--- src/rtl/mem_arbiter_pkg.sv ---
// mem_arbiter_pkg: shared state encodings and line-memory width defaults
package mem_arbiter_pkg;
  localparam int DEF_ADDR_W = 32;
  localparam int DEF_LINE_W = 128;
  typedef enum logic [1:0] {
    S_IDLE = 2'd0,
    S_BUSY = 2'd1,
    S_RESP = 2'd2
  } state_t;
endpackage

--- src/rtl/mem_arb_pick.sv ---
// mem_arb_pick: two-way round-robin select; on contention the requester other than last_i wins
module mem_arb_pick (
  input  logic v0_i,
  input  logic v1_i,
  input  logic last_i,
  output logic any_o,
  output logic choice_o
);
  assign any_o    = v0_i | v1_i;
  assign choice_o = (v0_i & v1_i) ? ~last_i : v1_i;
endmodule

--- src/rtl/mem_arbiter.sv ---
// mem_arbiter: round-robin share of one line-memory port between icache (r0) and dcache (r1); MEM_ARB_PERF_EN adds grant/wait counters
module mem_arbiter
  import mem_arbiter_pkg::*;
#(
  parameter int ADDR_W = DEF_ADDR_W,
  parameter int LINE_W = DEF_LINE_W
) (
  input  logic              clk,
  input  logic              rst,
  input  logic              r0_valid,
  output logic              r0_ready,
  input  logic [ADDR_W-1:0] r0_addr,
  input  logic              r0_wmask,
  input  logic [LINE_W-1:0] r0_wdata,
  output logic [LINE_W-1:0] r0_rdata,
  input  logic              r1_valid,
  output logic              r1_ready,
  input  logic [ADDR_W-1:0] r1_addr,
  input  logic              r1_wmask,
  input  logic [LINE_W-1:0] r1_wdata,
  output logic [LINE_W-1:0] r1_rdata,
  output logic              mem_valid,
  input  logic              mem_ready,
  output logic [ADDR_W-1:0] mem_addr,
  output logic              mem_wmask,
  output logic [LINE_W-1:0] mem_wdata,
  input  logic [LINE_W-1:0] mem_rdata
`ifdef MEM_ARB_PERF_EN
  ,
  output logic [31:0]       perf_grant0,
  output logic [31:0]       perf_grant1,
  output logic [31:0]       perf_wait
`endif
);
  state_t              state_q;
  logic                last_q, gnt_q;
  logic                mem_valid_q, mem_wmask_q;
  logic [ADDR_W-1:0]   mem_addr_q;
  logic [LINE_W-1:0]   mem_wdata_q;
  logic                r0_ready_q, r1_ready_q;
  logic [LINE_W-1:0]   r0_rdata_q, r1_rdata_q;
  logic                any, choice;

  mem_arb_pick u_pick (
    .v0_i    (r0_valid),
    .v1_i    (r1_valid),
    .last_i  (last_q),
    .any_o   (any),
    .choice_o(choice)
  );

  assign mem_valid = mem_valid_q;
  assign mem_addr  = mem_addr_q;
  assign mem_wmask = mem_wmask_q;
  assign mem_wdata = mem_wdata_q;
  assign r0_ready  = r0_ready_q;
  assign r1_ready  = r1_ready_q;
  assign r0_rdata  = r0_rdata_q;
  assign r1_rdata  = r1_rdata_q;

  // Grant/forward/respond FSM; requester inputs are only sampled on the IDLE grant edge
  always_ff @(posedge clk or posedge rst) begin
    if (rst) begin
      state_q     <= S_IDLE;
      last_q      <= 1'b1;
      gnt_q       <= 1'b0;
      mem_valid_q <= 1'b0;
      mem_wmask_q <= 1'b0;
      mem_addr_q  <= '0;
      mem_wdata_q <= '0;
      r0_ready_q  <= 1'b0;
      r1_ready_q  <= 1'b0;
      r0_rdata_q  <= '0;
      r1_rdata_q  <= '0;
    end else begin
      case (state_q)
        S_IDLE: if (any) begin
          gnt_q       <= choice;
          last_q      <= choice;
          mem_valid_q <= 1'b1;
          mem_addr_q  <= choice ? r1_addr : r0_addr;
          mem_wmask_q <= choice ? r1_wmask : r0_wmask;
          mem_wdata_q <= choice ? r1_wdata : r0_wdata;
          state_q     <= S_BUSY;
        end
        S_BUSY: if (mem_ready) begin
          mem_valid_q <= 1'b0;
          if (gnt_q) begin
            r1_rdata_q <= mem_rdata;
            r1_ready_q <= 1'b1;
          end else begin
            r0_rdata_q <= mem_rdata;
            r0_ready_q <= 1'b1;
          end
          state_q <= S_RESP;
        end
        S_RESP: begin
          r0_ready_q <= 1'b0;
          r1_ready_q <= 1'b0;
          state_q    <= S_IDLE;
        end
        default: state_q <= S_IDLE;
      endcase
    end
  end

`ifdef MEM_ARB_PERF_EN
  logic        wait0, wait1;
  logic [31:0] perf_grant0_q, perf_grant1_q, perf_wait_q;

  assign wait0 = r0_valid & ~((state_q == S_IDLE) ? (any & ~choice) : ~gnt_q);
  assign wait1 = r1_valid & ~((state_q == S_IDLE) ? (any & choice) : gnt_q);
  assign perf_grant0 = perf_grant0_q;
  assign perf_grant1 = perf_grant1_q;
  assign perf_wait   = perf_wait_q;

  // Free-running wrap-around counters: grants per requester and cycles with a pending, unserved request
  always_ff @(posedge clk or posedge rst) begin
    if (rst) begin
      perf_grant0_q <= '0;
      perf_grant1_q <= '0;
      perf_wait_q   <= '0;
    end else begin
      if (state_q == S_IDLE && any && !choice) perf_grant0_q <= perf_grant0_q + 32'd1;
      if (state_q == S_IDLE && any && choice) perf_grant1_q <= perf_grant1_q + 32'd1;
      if (wait0 | wait1) perf_wait_q <= perf_wait_q + 32'd1;
    end
  end
`endif
endmodule
--- config.mk ---
export PLATFORM = ihp-sg13g2
export DESIGN_NAME = mem_arbiter
export DESIGN_NICKNAME = d
export VERILOG_FILES = /design/src/rtl/mem_arbiter_pkg.sv /design/src/rtl/mem_arb_pick.sv /design/src/rtl/mem_arbiter.sv
export SDC_FILE = /design/constraint.sdc
export NUM_CORES = 1
export LEC_CHECK = 0
export BUFFER_PORTS_ARGS = -buffer_cell sg13g2_buf_2
export CAP_MARGIN = 20
export CORE_ASPECT_RATIO = 2
export CORE_MARGIN = 30
export CORE_UTILIZATION = 40
export CTS_BUF_LIST = sg13g2_buf_16
export CTS_CLUSTER_DIAMETER = 100
export DETAILED_ROUTE_END_ITERATION = 10
export PLACE_DENSITY = 0.69
export SYNTH_ARGS = -nofsm -noshare
export SYNTH_HDL_FRONTEND = slang
export SYNTH_SLANG_ARGS = --single-unit
--- constraint.sdc ---
create_clock -name clk -period 8.4 [get_ports clk]
set_input_delay 0.42 -clock clk [delete_from_list [all_inputs] [get_ports clk]]
set_output_delay 0.42 -clock clk [all_outputs]
set_load 0.05 [all_outputs]
== Yosys cells after proc, flatten, opt, wreduce, memory -nomap -nowiden ==
Cells that the tools add are included.
Word-level totals
  bits in registers: 424
  latch bits: 0
  RAM bits: 0
  bits in read-only memories: 0
  input port bits: 455
  output and inout port bits: 420
  word-level logic and storage cells: 47
  memories: 0
Operators by class
  add/sub/neg operators: 0
  multiply operators: 0
  divide/modulo/power cells: 0
  order comparisons: 0
  equality and inequality tests: 6
  shift-type cells: 0
  mux-type cells: 16
  bitwise logic cells: 4
  reduce and logical (&&, ||, !) cells: 10
Operators with widths (number)
  2-to-1 mux 128 bit: 1
  2-to-1 mux 32 bit: 1
  AND reduction 3 bit: 5
  2-to-1 mux 1 bit: 8
  != test 2 bit, second input constant: 4
  case mux 1 bit (2 select lines): 3
  2-to-1 mux 2 bit: 2
  case mux 2 bit (2 select lines): 1
  AND reduction 2 bit: 2
  nonzero test 2 bit: 2
  equality test 2 x 1 -> 1 bit, second input constant: 1
  equality test 2 bit, second input constant: 1
  zero test 2 bit: 1
  inverter 1 bit: 2
  AND 1 bit: 1
  OR 1 bit: 1

== Logic depth before layout (Yosys ltp) ==
Gate-level depths: netlist (run 1).
  depth in word-level cells: 3
  mapped depth: 7
  depth with buffers taken out: 3

== By module ==
From an unflattened synthesis (run 1), not the netlist that was laid out.
Unflattened totals
  cell total of the unflattened synthesis: 1089
  area, all modules: 32993.0 sq um
By module, submodules not included
  mem_arbiter: instances 1, cells an instance 1086, area an instance 32969.5 sq um, sequential area each 20771.3 sq um
  mem_arb_pick: instances 1, cells an instance 3, area an instance 23.6 sq um, sequential area each 0.0 sq um

== Worst setup path after synthesis (run 1) ==
OpenSTA, ideal clock, no wires.
  kind: input port to flip-flop
  from: input port mem_ready
  to: register r0_rdata_q[0] (netlist: r0_rdata[0])
  library setup time: 0.123 ns
  arrival: 1.095 ns
  required time: 8.277 ns
  setup slack: 7.182 ns
  stages on the path: 6
  path buffers: 3
  path through: nand3b_1 > buf_4 > nor2_2 > buf_16 > buf_16 > mux2_1
On the way
  longest elaborated chain between the ends: 1
RTL lines
  from (decl): RTL line mem_arbiter.sv:23  | input logic mem_ready,
  AND reduction 3 bit (no source line)
  to (signal assigned): RTL line mem_arbiter.sv:92  | r0_rdata_q <= mem_rdata;
  to (decl): RTL line mem_arbiter.sv:41  | logic [LINE_W-1:0] r0_rdata_q, r1_rdata_q;
Every way passes these cells.
A chain may end at the register's enable or synchronous reset.

== Worst setup path in the final report (run 1) ==
  from: input port r0_valid
  to: register mem_wdata_q[19] (netlist: mem_wdata[19])
On the way
  longest elaborated chain between the ends: 3
  elaborated cells on any way between the ends: 5
  classes of those cells: 2 x mux; 2 x bitwise; 1 x reduce/logical
RTL lines
  from (decl): RTL line mem_arbiter.sv:10  | input logic r0_valid,
  AND 1 bit: RTL line mem_arb_pick.sv:10  | assign choice_o = (v0_i & v1_i) ? ~last_i : v1_i;
  2-to-1 mux 1 bit: RTL line mem_arb_pick.sv:10
  2-to-1 mux 128 bit: RTL line mem_arbiter.sv:83  | mem_wdata_q <= choice ? r1_wdata : r0_wdata;
  to (signal assigned): RTL line mem_arbiter.sv:83
  to (decl): RTL line mem_arbiter.sv:39  | logic [LINE_W-1:0] mem_wdata_q;
Several ways; a longest one is shown, not always the timed one.

==> reports/summary.md, run 1 <==
Type of element capturing the critical path: a flop. The worst register-to-register path begins at state_q[1]. For the wire length after detailed routing, the log shows 118000 microns. The die is 268 microns wide. Setup repair after global routing left no endpoint under its margin. Counting every sink on the clock net gives 424. The cell at the root of the clock tree was buf_16. The logs give 109 for the standard-cell row count and 127000 sq um for the area enclosed by the die boundary. The fraction of final layout cells with drive strength greater than 1 is 0.362. The number of storage elements in the synthesis netlist came out at 424. For the number of diodes added for antenna fixing, the log shows 0. The logs give 18178 for the number of global-route vias before repair and 0.00299 V for the peak ir drop on the vdd network. After synthesis the cells add up to 34500 sq um. The largest fanout on the critical path was 8.

At the worst endpoint, the required time is 8560 ps. The number of clock buffers added by TritonCTS is 62. The net switching power of the design was 3.84 mW; the sum of internal, switching and leakage power was 10.3 mW. Among all stages on the critical path, the largest delay is contributed by buf_1.

Sorting the synthesized cells by area gives the leading types as dfrbpq_1, mux2_1, nand4_1. The tools report the starting density of the core as 0.404. The logs give 55000 microns for the Metal2 layer wirelength in the final routing and 3 for the count of H-tree levels built during CTS. The final-layout fill cell count is 4526.

The tools report the final count of pins violating max slew as 0. After synthesis, the netlist uses 20 different library cells. For the detailed-route via count, the log shows 17688.

The critical path is of the primary input to flop type. Clock latency on the worst-skew pair, taken at its later pin, is 290 ps. The reg2reg setup slack is 6010 ps, and the combinational share of power is 0.400. Detailed router's first-iteration violation count: 1286. The tools report the overall track demand over capacity in global routing as 0.116. The worst hold path depth was 1; the count of cells resized by post-cts repair was 0.

The max-cap violation count is 0, and the post-cts hold buffer count is 0. The fraction of synthesized cell area taken by the top area cell type was 0.602. Walking the worst path, the cells encountered are buf_2, buf_1, buf_1, buf_1, buf_1, buf_1, buf_1, buf_1, buf_1, buf_1, nand4_1, nand3_1. The number of max-fanout violations in the final report is 0, and the sum of Metal3 wire segment lengths after detailed routing is 57500 microns.

The number of post-CTS setup repair buffers is 0, and the worst slew margin relative to its limit is 0.864. Dividing the detail-routed via count by the number of cells gives 6.80. The run finished with clean final reports. The count of final setup violators came out at 0.

The run gives 0 as the number of well-tap cells placed. TritonCTS built the clock tree. The detail route stage leaves a number of antenna-violating nets equal to 0.

The number of standard cells after synthesis is 1521, and the clock share of power is 0.166. The most used flip-flop cell after synthesis is dfrbpq_1. The tightest min-delay check is of the flop to flop type. Count of yosys warnings during synthesis: 1. The first detailed-routing pass took 4 iterations. For this design the top-level I/O count stands at 875. Sort of element at the start of the critical path: a primary input. The number of nets handed over by synthesis was 1976. At the pin with the least slew margin, the transition time is 341 ps. The largest net degree at the start of global routing is 9.

In this run the static leakage power is 2870 nW. Buffers placed on the I/O ports in this run total 874. In this run the mean area of a mapped cell was 22.7 sq um. The shortest period the worst path allows was 2390 ps; the number of nets at the end of the flow was 3055.

The run gives 0 as the total overflow reported by the global router. The maximum count of clock buffers along a single path came out at 3. The logs give 418 MHz for the achievable clock frequency and 0 ps for the sum of negative setup slack. dfrbpq_1 takes more of the synthesized area than any other cell.

In the synthesized netlist, the cells that appear most often are dfrbpq_1, nand4_1, mux2_1, nand3_1, o21ai_1. The mean routed wirelength per cell is 45.4 microns, and the switching part of the total power is 0.372. In this run the critical register-to-register path is captured at mem_wdata[108].

The final cell utilization of the core was 0.529. For the worst flop-to-flop path, the logic depth is 11. The clock transition time at the flip-flop clock pins of the worst setup and hold paths is 20 ps.

The share of synthesized area occupied by flip-flops and latches was 0.602; the first-pass GRT wire length was 162000 microns. The largest single stage delay on the critical path is 240 ps. In this run the power density over the cells is 228 nW/um^2. The total area inside the core boundary comes to 85400 sq um. The layout overhead on the synthesized area is 30.9%. dfrbpq_1 is the most common cell in the netlist. The Metal4 wire length was 5290 microns; the internal power component was 6.48 mW.

In this run the most critical hold path is launched from r0_ready. The run gives 8.85 ps as the clock skew after layout. The detailed placer's ending HPWL is 101000 microns, and the arrival time of data at the critical path endpoint is 2550 ps. In the routed design, unresolved DRC markers number 0.

Ratio of final minimum period to clock period: 0.285. For the global placement routability congestion, the log shows 0.679. The worst hold path terminates at r0_ready. For the initial antenna violation count, the log shows 0. The floorplan step set the die height to 476 microns.

Cell occurring most often along the worst timing path: buf_1. The proportion of power drawn by flip-flops and latches was 0.434; the final hold violation count was 0.
-- layer usage --
metal   track usage  vias to the layer above  share of wire
Metal5     0.000887                        -         0.0029
Metal4      0.00705                       26          0.045
Metal2        0.266                     8632           0.47
Metal1            -                     8287              -
Metal3        0.198                      743           0.49
-- power by group through the flow --
stage               combinational (mW)  sequential [mW]  clock, mW
finish                            4.13             4.47       1.72
global route                      4.31             4.55       1.80
CTS                               4.13             4.48       1.73
detailed placement                4.11             4.49          0
global placement                  4.09             4.45          0
floorplan                         1.23             6.07          0
-- cell usage in the layout (no fill, tap or decap), drive strengths merged --
| master | Yosys | final |
|---|---|---|
| buf | 173 | 1253 |
| dfrbpq | 424 | 424 |
| nand4 | 322 | 322 |
| mux2 | 256 | 256 |
| o21ai | 163 | 163 |
| nand3 | 163 | 163 |
| inv | 5 | 5 |
| nor2 | 5 | 5 |
| a21o | 3 | 3 |
| nand2 | 2 | 2 |
| or2 | 2 | 2 |
| nand3b | 1 | 1 |
| nand2b | 1 | 1 |
| nor3 | 1 | 1 |
-- stage by stage --
stage	area, sq um	worst slack, ps	std cells	hold slack, ps
2_1_floorplan	34500	643	1521	285
3_3_place_gp	42300	5900	2536	301
3_5_place_dp	42300	5790	2536	306
5_1_grt	45200	5810	2601	254
6_report	45200	6010	2601	312
4_1_cts	45200	6050	2601	264
-- layout make-up --
type / instances / area (sq um) / area share
Sequential cell: 424 / 20800 / 0.459
Multi-Input combinational cell: 919 / 11300 / 0.249
Timing Repair Buffer: 1188 / 10200 / 0.226
Clock buffer: 65 / 2950 / 0.0652
Inverter: 5 / 27.2 / 0.000602
-- sequential cells by signal, summed over array words and instances (netlist names) --
signal / count
mem_wmask: 1
r1_rdata: 128
r1_ready: 1
gnt_q: 1
r0_ready: 1
last_q: 1
r0_rdata: 128
mem_valid: 1
state_q: 2
mem_wdata: 128
mem_addr: 32
-- critical path, delay by kind of cell --
family	cells	cell delay [ps]
buffers and inverters	10	1890
and+or+nand+nor	2	230
-- logic make-up (layout without fill, tap and decap cells) --
kind of cell / count (synthesis) / count (layout) / share of synthesized area
compound gates: 166 / 166 / 0.0439
buf+inv: 178 / 1258 / 0.0725
flops: 424 / 424 / 0.602
mux: 256 / 256 / 0.135
simple gates: 497 / 497 / 0.148
-- worst max-delay path by stage --
stage	startpoint	endpoint	slack, ps	depth (start not counted)
final	r0_valid	mem_wdata[19]	6010	12
after global routing	state_q[0]	mem_wdata[121]	5810	11
after CTS	state_q[0]	mem_wdata[108]	6050	11
after detailed placement	r0_valid	mem_wdata[19]	5790	12
after global placement	r0_valid	mem_wdata[28]	5900	12
after floorplan	rst	gnt_q	640	1
(Power assumes the default switching activity.)
==> run 2, diff against run 1 <==
--- a/config.mk
+++ b/config.mk
@@ -13,7 +13,7 @@
 export CTS_BUF_LIST = sg13g2_buf_16
 export CTS_CLUSTER_DIAMETER = 100
 export DETAILED_ROUTE_END_ITERATION = 10
-export PLACE_DENSITY = 0.69
+export PLACE_DENSITY = 0.71
 export SYNTH_ARGS = -nofsm -noshare
 export SYNTH_HDL_FRONTEND = slang
 export SYNTH_SLANG_ARGS = --single-unit
==> constraint.sdc (replaced) <==
create_clock -name clk -period 2.2 [get_ports clk]
set_input_delay 0.11 -clock clk [delete_from_list [all_inputs] [get_ports clk]]
set_output_delay 0.11 -clock clk [all_outputs]
set_load 0.05 [all_outputs]
==> reports/summary.md, run 2 (same netlist as run 1, synthesis figures left out) <==
The run finished with clean final reports. Relative to the synthesized area, the layout overhead comes to 50.9%. For flop-to-flop paths, the worst setup slack is 160 ps. The number of placed instances, taps included is 2569. The tools report the starting density of the core as 0.404. The standard-cell row count came out at 109. The shortest period the worst path allows was 2040 ps; the first-pass GRT wire length was 190000 microns.

Count of final setup violators: 0. The worst setup path is launched from a flop. The number of global-route vias before repair was 20465; the vertical extent of the die was 476 microns.

In this run, the number of DRC markers left after iteration 0 of detailed routing was 2317. The total power density per cell area was 807 nW/um^2; the area enclosed by the die boundary was 127000 sq um. Prior to clock tree synthesis, the placed netlist has a worst setup slack of 579 ps.

At the pin with the least slew margin, the transition time is 434 ps. The overall track demand over capacity in global routing is 0.136, and the number of vias per cell is 6.97. TritonCTS built the clock tree.

Among all stages on the critical path, the largest delay is contributed by dlygate4sd3_1. The run gives 0.337 as the Metal2 demand-to-capacity share in global routing. The run gives 5 as the detailed-routing iteration count for the pre-antenna-repair pass. For the worst-skew pair, the clock arrives at the later sink with an insertion delay of 290 ps. The most critical setup path has its startpoint at state_q[1]. The number of routed nets with antenna violations is 0. The path class of the tightest hold or removal check is primary input to flop.

The tools report the final hold violation count as 0. Excluding fillers, the count of instances in the completed layout stands at 3029. Cell occurring most often along the worst timing path: buf_1. Dividing the detail-routed wire length by the instance count gives 45.4 microns.

After detailed routing, the total wire length is 137000 microns. The fraction of final layout cells with drive strength greater than 1 works out to 0.324. The final count of pins violating max slew is 0. The number of DRC violations after detailed routing came out at 0. The number of diodes added for antenna fixing came out at 0. The initial antenna violation count was 0. Across all layers, the routed design uses 21112 vias. The detailed placer's ending HPWL is 103000 microns. STA puts the critical path data required time at 2370 ps. Across the routed clock network, the largest skew measured is 7.80 ps. The signal on the critical path passes through nor2_1, buf_8, buf_2, buf_1, buf_1, nand4_1, nand3_1, dlygate4sd3_1.

Setup repair after global routing left no endpoint under its margin. The largest fanout on the critical path is 8, and the total overflow reported by the global router is 0. For the final-layout fill cell count, the log shows 3752. The tools report the max-cap violation count as 0. After the last flow step, the layout net total stands at 3483. Worst slew margin relative to its limit: 0.827.

In this run the deepest clock path goes through 3 buffers. The tools report the type of element capturing the critical path as a flop. The logs give 2210 ps for the arrival time of data at the critical path endpoint and 2650 nW for the cell leakage power.

Metal3 track demand over resource in global routing: 0.206. The minimum setup slack in the final design was 155 ps; the number of well-tap cells placed was 0. From left edge to right edge, the die measures 268 microns.

Entering global routing, the biggest net connects 9 pins. Commonest non-fill, non-tap cell in the layout: buf_2. The largest single stage delay on the critical path is 390 ps. Highest-utilization routing layer at the global route stage: Metal2.

Startpoint of the tightest hold check path: r1_addr[10]. Clock tree synthesis inserted a total of 62 buffers. The tools report the number of max-fanout violations in the final report as 0.

In the layout the commonest cells are buf_2, dfrbpq_1, dlygate4sd3_1. The startpoint identified for the worst register-to-register timing path is state_q[1]. The path type of the worst setup path is flop to flop. The ratio of final minimum period to clock period came out at 0.930. Metal4 global-route usage: 0.0163. The clock sink count is 424, and the number of buffers inserted by port buffering is 874. The worst-case IR drop observed on VDD is 0.0122 V. Based on the critical path, the design can be clocked at up to 489 MHz. The tools report the cell at the root of the clock tree as buf_16. For the number of post-CTS setup repair buffers, the log shows 0. The boundary pin count was 875. The core region area was 85400 sq um; the clock transition time at the flip-flop clock pins of the worst setup and hold paths was 30 ps. The sum of negative setup slack was 0 ps. At the end of routability-driven placement, the weighted congestion stood at 0.680.

The tools report the count of H-tree levels built during CTS as 3.
## run 2: metal layers
metal	wire, microns	vias to the layer above
Metal5	525	-
Metal4	11000	68
Metal3	59900	1415
Metal2	66100	10474
Metal1	-	9155
## run 2: cell type report
class	instances	area, sq um	area share
sequential	424	20800	0.399
clock buffer	65	2950	0.0566
timing repair buffer	1616	17100	0.328
inverter	5	32.7	0.000627
multi-input combinational	919	11300	0.216
## run 2: path summary, 6_finish.rpt
path,cells past startpoint,end
min in group asynchronous,3,mem_wdata[18]
hold / removal,3,mem_addr[10]
max in group asynchronous,6,r1_rdata[18]
setup reg to reg,8,mem_wdata[60]
hold reg to reg,1,r1_rdata[119]
setup / recovery,8,mem_wdata[60]
## run 2: worst max-delay path: cells and delay by family, from the launching register on
family                 cells  cell delay (ps)
buffers and inverters      5             1060
DFF                        1              200
and+or+nand+nor            3              660
## run 2: repair_timing
action / 4_1_cts / 5_1_grt
gates resized for setup: 0 / 0
hold buffers: 381 / 14
endpoints found under the hold margin: 387 / 13
## run 2: power breakdown
group / internal [mW] / switching, mW
Sequential: 15.7 / 1.57
Clock: 4.29 / 2.34
Combinational: 6.46 / 11.7
Total: 26.4 / 15.6
## run 2: through the flow
step	power [mW]	hold slack, ps	instance area [sq um]	util
after floorplan	27.6	228	34500	-
after global placement	32.7	295	42700	0.500
after detailed placement	33.0	300	42700	0.500
after CTS	41.3	0.228	51900	0.607
after global routing	43.2	-1.90	52100	0.610
final	42.0	42.3	52100	0.610
==> run 3, diff against run 2 <==
--- a/config.mk
+++ b/config.mk
@@ -5,6 +5,7 @@
 export SDC_FILE = /design/constraint.sdc
 export NUM_CORES = 1
 export LEC_CHECK = 0
+export ABC_AREA = 1
 export BUFFER_PORTS_ARGS = -buffer_cell sg13g2_buf_2
 export CAP_MARGIN = 20
 export CORE_ASPECT_RATIO = 2
==> reports/summary.md, run 3 <==
The worst setup path is launched from a flop. Mean cell area of the mapped netlist: 18.3 sq um. The total power density per cell area came out at 781 nW/um^2.

The run gives 0 as the final hold violation count. Sum of negative setup slack: 0 ps. For this block, the initial DRC count from the detailed router was 2269. Setup repair after global routing left no endpoint under its margin. Highest-utilization routing layer at the global route stage: Metal2.

The switching part of the total power is 0.377. The H-tree was split into 3 levels. Yosys instantiated no cell more often than dfrbpq_1.

In this run the critical register-to-register path is launched from last_q. The largest total area in the synthesized netlist belongs to dfrbpq_1. The total overflow reported by the global router is 0.

Relative to the synthesized area, the layout overhead comes to 47.4%. By count the netlist is led by dfrbpq_1, nand2_1, nand3_1, o21ai_1, nand4_1. The clock arrives with 4.73 ps of skew. Depth of the worst register-to-register path: 10. The startpoint identified for the worst hold timing path is r1_wdata[0]. The peak ir drop on the vdd network was 0.0171 V. Net switching power of the design: 15.1 mW. Entering global routing, the biggest net connects 9 pins. The starting density of the core came out at 0.402. Summing all placed instances gives a cell area of 42300 sq um.

For the Metal4 global-route usage, the log shows 0.0148. The number of diodes added for antenna fixing came out at 0. The logs give 3 for the maximum count of clock buffers along a single path and 0.686 for the global placement routability congestion. The fraction of final layout cells with drive strength greater than 1 is 0.294, and the fraction of synthesized cell area taken by the top area cell type is 0.597. Metal3 track demand over resource in global routing: 0.230. The number of nets at the end of the flow was 3834. Number of well-tap cells placed: 0.

The boundary pin count is 875. The critical-path cell with the highest stage delay was dlygate4sd3_1. Final count of pins violating max slew: 0. In this design, the critical path's most frequently occurring cell is buf_1. The Metal4 wire length was 11200 microns. Synthesis produced a netlist with a net count of 2358.

Synthesis handed over a netlist of 1903 instances. The reg2reg setup slack was 100 ps; the die boundary width was 269 microns. The tool flagged a number of max-cap violations equal to 0. For the Metal2 demand-to-capacity share in global routing, the log shows 0.316. The tools report the detailed-routing iteration count for the pre-antenna-repair pass as 5. Initial antenna violation count: 0. The vertical extent of the die is 477 microns, and the core region area is 86600 sq um. At the later pin of the worst-skew pair, clock insertion delay measures 290 ps. Traced cell by cell, the critical path runs through inv_1, nand2_1, buf_1, buf_1, buf_1, buf_1, buf_1, nand4_1, nand3_1, dlygate4sd3_1. In this run the cell area of the synthesized design comes to 34800 sq um. The clock transition time at the flip-flop clock pins of the worst setup and hold paths came out at 30 ps. For hold timing, the worst endpoint is mem_wdata[0].

The ratio of final minimum period to clock period is 0.954. The endpoint identified for the worst register-to-register timing path is mem_wdata[108]. The proportion of power drawn by flip-flops and latches is 0.422, and the mean routed wirelength per cell is 41.5 microns. For the Metal2 layer wirelength in the final routing, the log shows 61600 microns. The cell at the root of the clock tree was buf_16. For the pin with the worst max-slew slack, the measured transition is 337 ps. Summing all non-filler instances in the final layout gives an area of 51300 sq um. In this run the static leakage power is 2730 nW.

Based on the critical path, the design can be clocked at up to 476 MHz. The count of yosys warnings during synthesis was 1. Counting every sink on the clock net gives 424. Summed over all nets, the half-perimeter wirelength after detailed placement is 106000 microns.

The number of global-route vias before repair was 21681; the number of routed nets with antenna violations was 0. The run finished with clean final reports. The run gives 0.414 as the combinational share of power. Top flip-flop cell by instance count after synthesis: dfrbpq_1.

The area enclosed by the die boundary was 128000 sq um; the final-layout fill cell count was 4088. The top cell types in the final layout, fill and taps aside, are buf_2, dfrbpq_1, nand2_1. For the worst slew margin relative to its limit, the log shows 0.866. Commonest non-fill, non-tap cell in the layout: buf_2. After detailed routing, the number of remaining DRC violations is 0.

The first global-routing pass estimated 194000 microns of wire. By startpoint and endpoint, the worst setup path is classified as flop to flop. The share of synthesized area occupied by flip-flops and latches is 0.597.

In the detailed route, the total length drawn on Metal3 is 66500 microns. TritonCTS built the clock tree. The clock share of power was 0.165; the number of storage elements in the synthesis netlist was 424. For the number of max-fanout violations in the final report, the log shows 0. After detailed routing, the number of vias per cell comes to 6.59. The overall track demand over capacity in global routing was 0.138; the delay of the slowest critical-path stage was 380 ps. Shortest period the worst path allows: 2100 ps. The internal power component is 24.9 mW, and the number of clock buffers inserted by TritonCTS is 62. Count of cells resized by post-cts repair: 0. After synthesis, the cell types taking the most area are dfrbpq_1, nand3_1, nand2_1. The floorplan has 110 rows. The tools report the type of element capturing the critical path as a flop. Class of the worst hold path: primary input to flop. The number of distinct library cell variants in the gate-level netlist after synthesis came out at 17. The required time of the critical path is 2370 ps, and the worst hold path depth is 3.

The run gives 0 as the count of final setup violators. Along the worst path, the maximum fanout reaches 8. Input and output buffers added on the ports amount to 874. The detailed-route via count was 22282; the wire length after detailed routing was 140000 microns. Data on the critical path arrives at its endpoint at 2270 ps.
-- run 3: how the worst max path moves through the flow --
stage,start,to,slack [ps],depth (start not counted)
2_1_floorplan,rst,gnt_q,50,1
3_3_place_gp,last_q,mem_wdata[102],710,9
3_5_place_dp,last_q,mem_wdata[78],640,9
4_1_cts,last_q,mem_wdata[98],280,10
5_1_grt,last_q,mem_wdata[108],30,10
6_report,last_q,mem_wdata[108],100,10
-- run 3: power groups by stage --
stage / sequential (mW) / clock [mW] / combinational (mW)
global placement: 16.7 / 0 / 14.3
floorplan: 22.2 / 0 / 4.17
finish: 16.9 / 6.60 / 16.6
global route: 17.1 / 6.87 / 17.3
detailed placement: 16.8 / 0 / 14.5
CTS: 16.8 / 6.61 / 16.0
-- run 3: worst max-delay path, delay by kind of cell (launching register included) --
| family | cells | cell delay [ps] |
|---|---|---|
| and+or+nand+nor | 3 | 360 |
| buffers and inverters | 7 | 1430 |
| DFF | 1 | 180 |
-- run 3: stage by stage --
| stage | hold slack [ps] | power [mW] | setup slack (ps) | utilization | instances |
|---|---|---|---|---|---|
| final | 40.4 | 40.0 | 101 | 0.592 | 3380 |
| after global routing | 0.197 | 41.3 | 31.8 | 0.592 | 3380 |
| after CTS | 0.0522 | 39.4 | 281 | 0.591 | 3376 |
| after detailed placement | 281 | 31.2 | 636 | 0.488 | 2944 |
| after global placement | 278 | 30.9 | 709 | 0.488 | 2943 |
| after floorplan | 233 | 26.4 | 54.4 | - | 1903 |
-- run 3: layer usage --
metal | vias up | part of all wire
Metal5 | - | 0.0063
Metal2 | 10812 | 0.44
Metal3 | 1615 | 0.47
Metal1 | 9787 | -
Metal4 | 68 | 0.080
-- run 3: cell families (layout without fill, tap and decap cells) --
| kind of cell | after synthesis | in the layout | synth area share |
|---|---|---|---|
| AO/OA/AOI/OAI | 261 | 261 | 0.0680 |
| buffers and inverters | 304 | 1781 | 0.108 |
| flip-flops | 424 | 424 | 0.597 |
| AND/OR/NAND/NOR | 914 | 914 | 0.227 |
-- run 3: final cells by class --
| type | count | area [sq um] | area share |
|---|---|---|---|
| sequential | 424 | 20800 | 0.405 |
| timing repair buffer | 1578 | 16500 | 0.323 |
| multi-input combinational | 1175 | 10300 | 0.200 |
| inverter | 138 | 766 | 0.0149 |
| clock buffer | 65 | 2950 | 0.0575 |
-- run 3: timing repair --
item                      in CTS  in global routing
setup buffers                  0                  0
hold endpoints to repair     373                  4
hold buffers                 367                  4
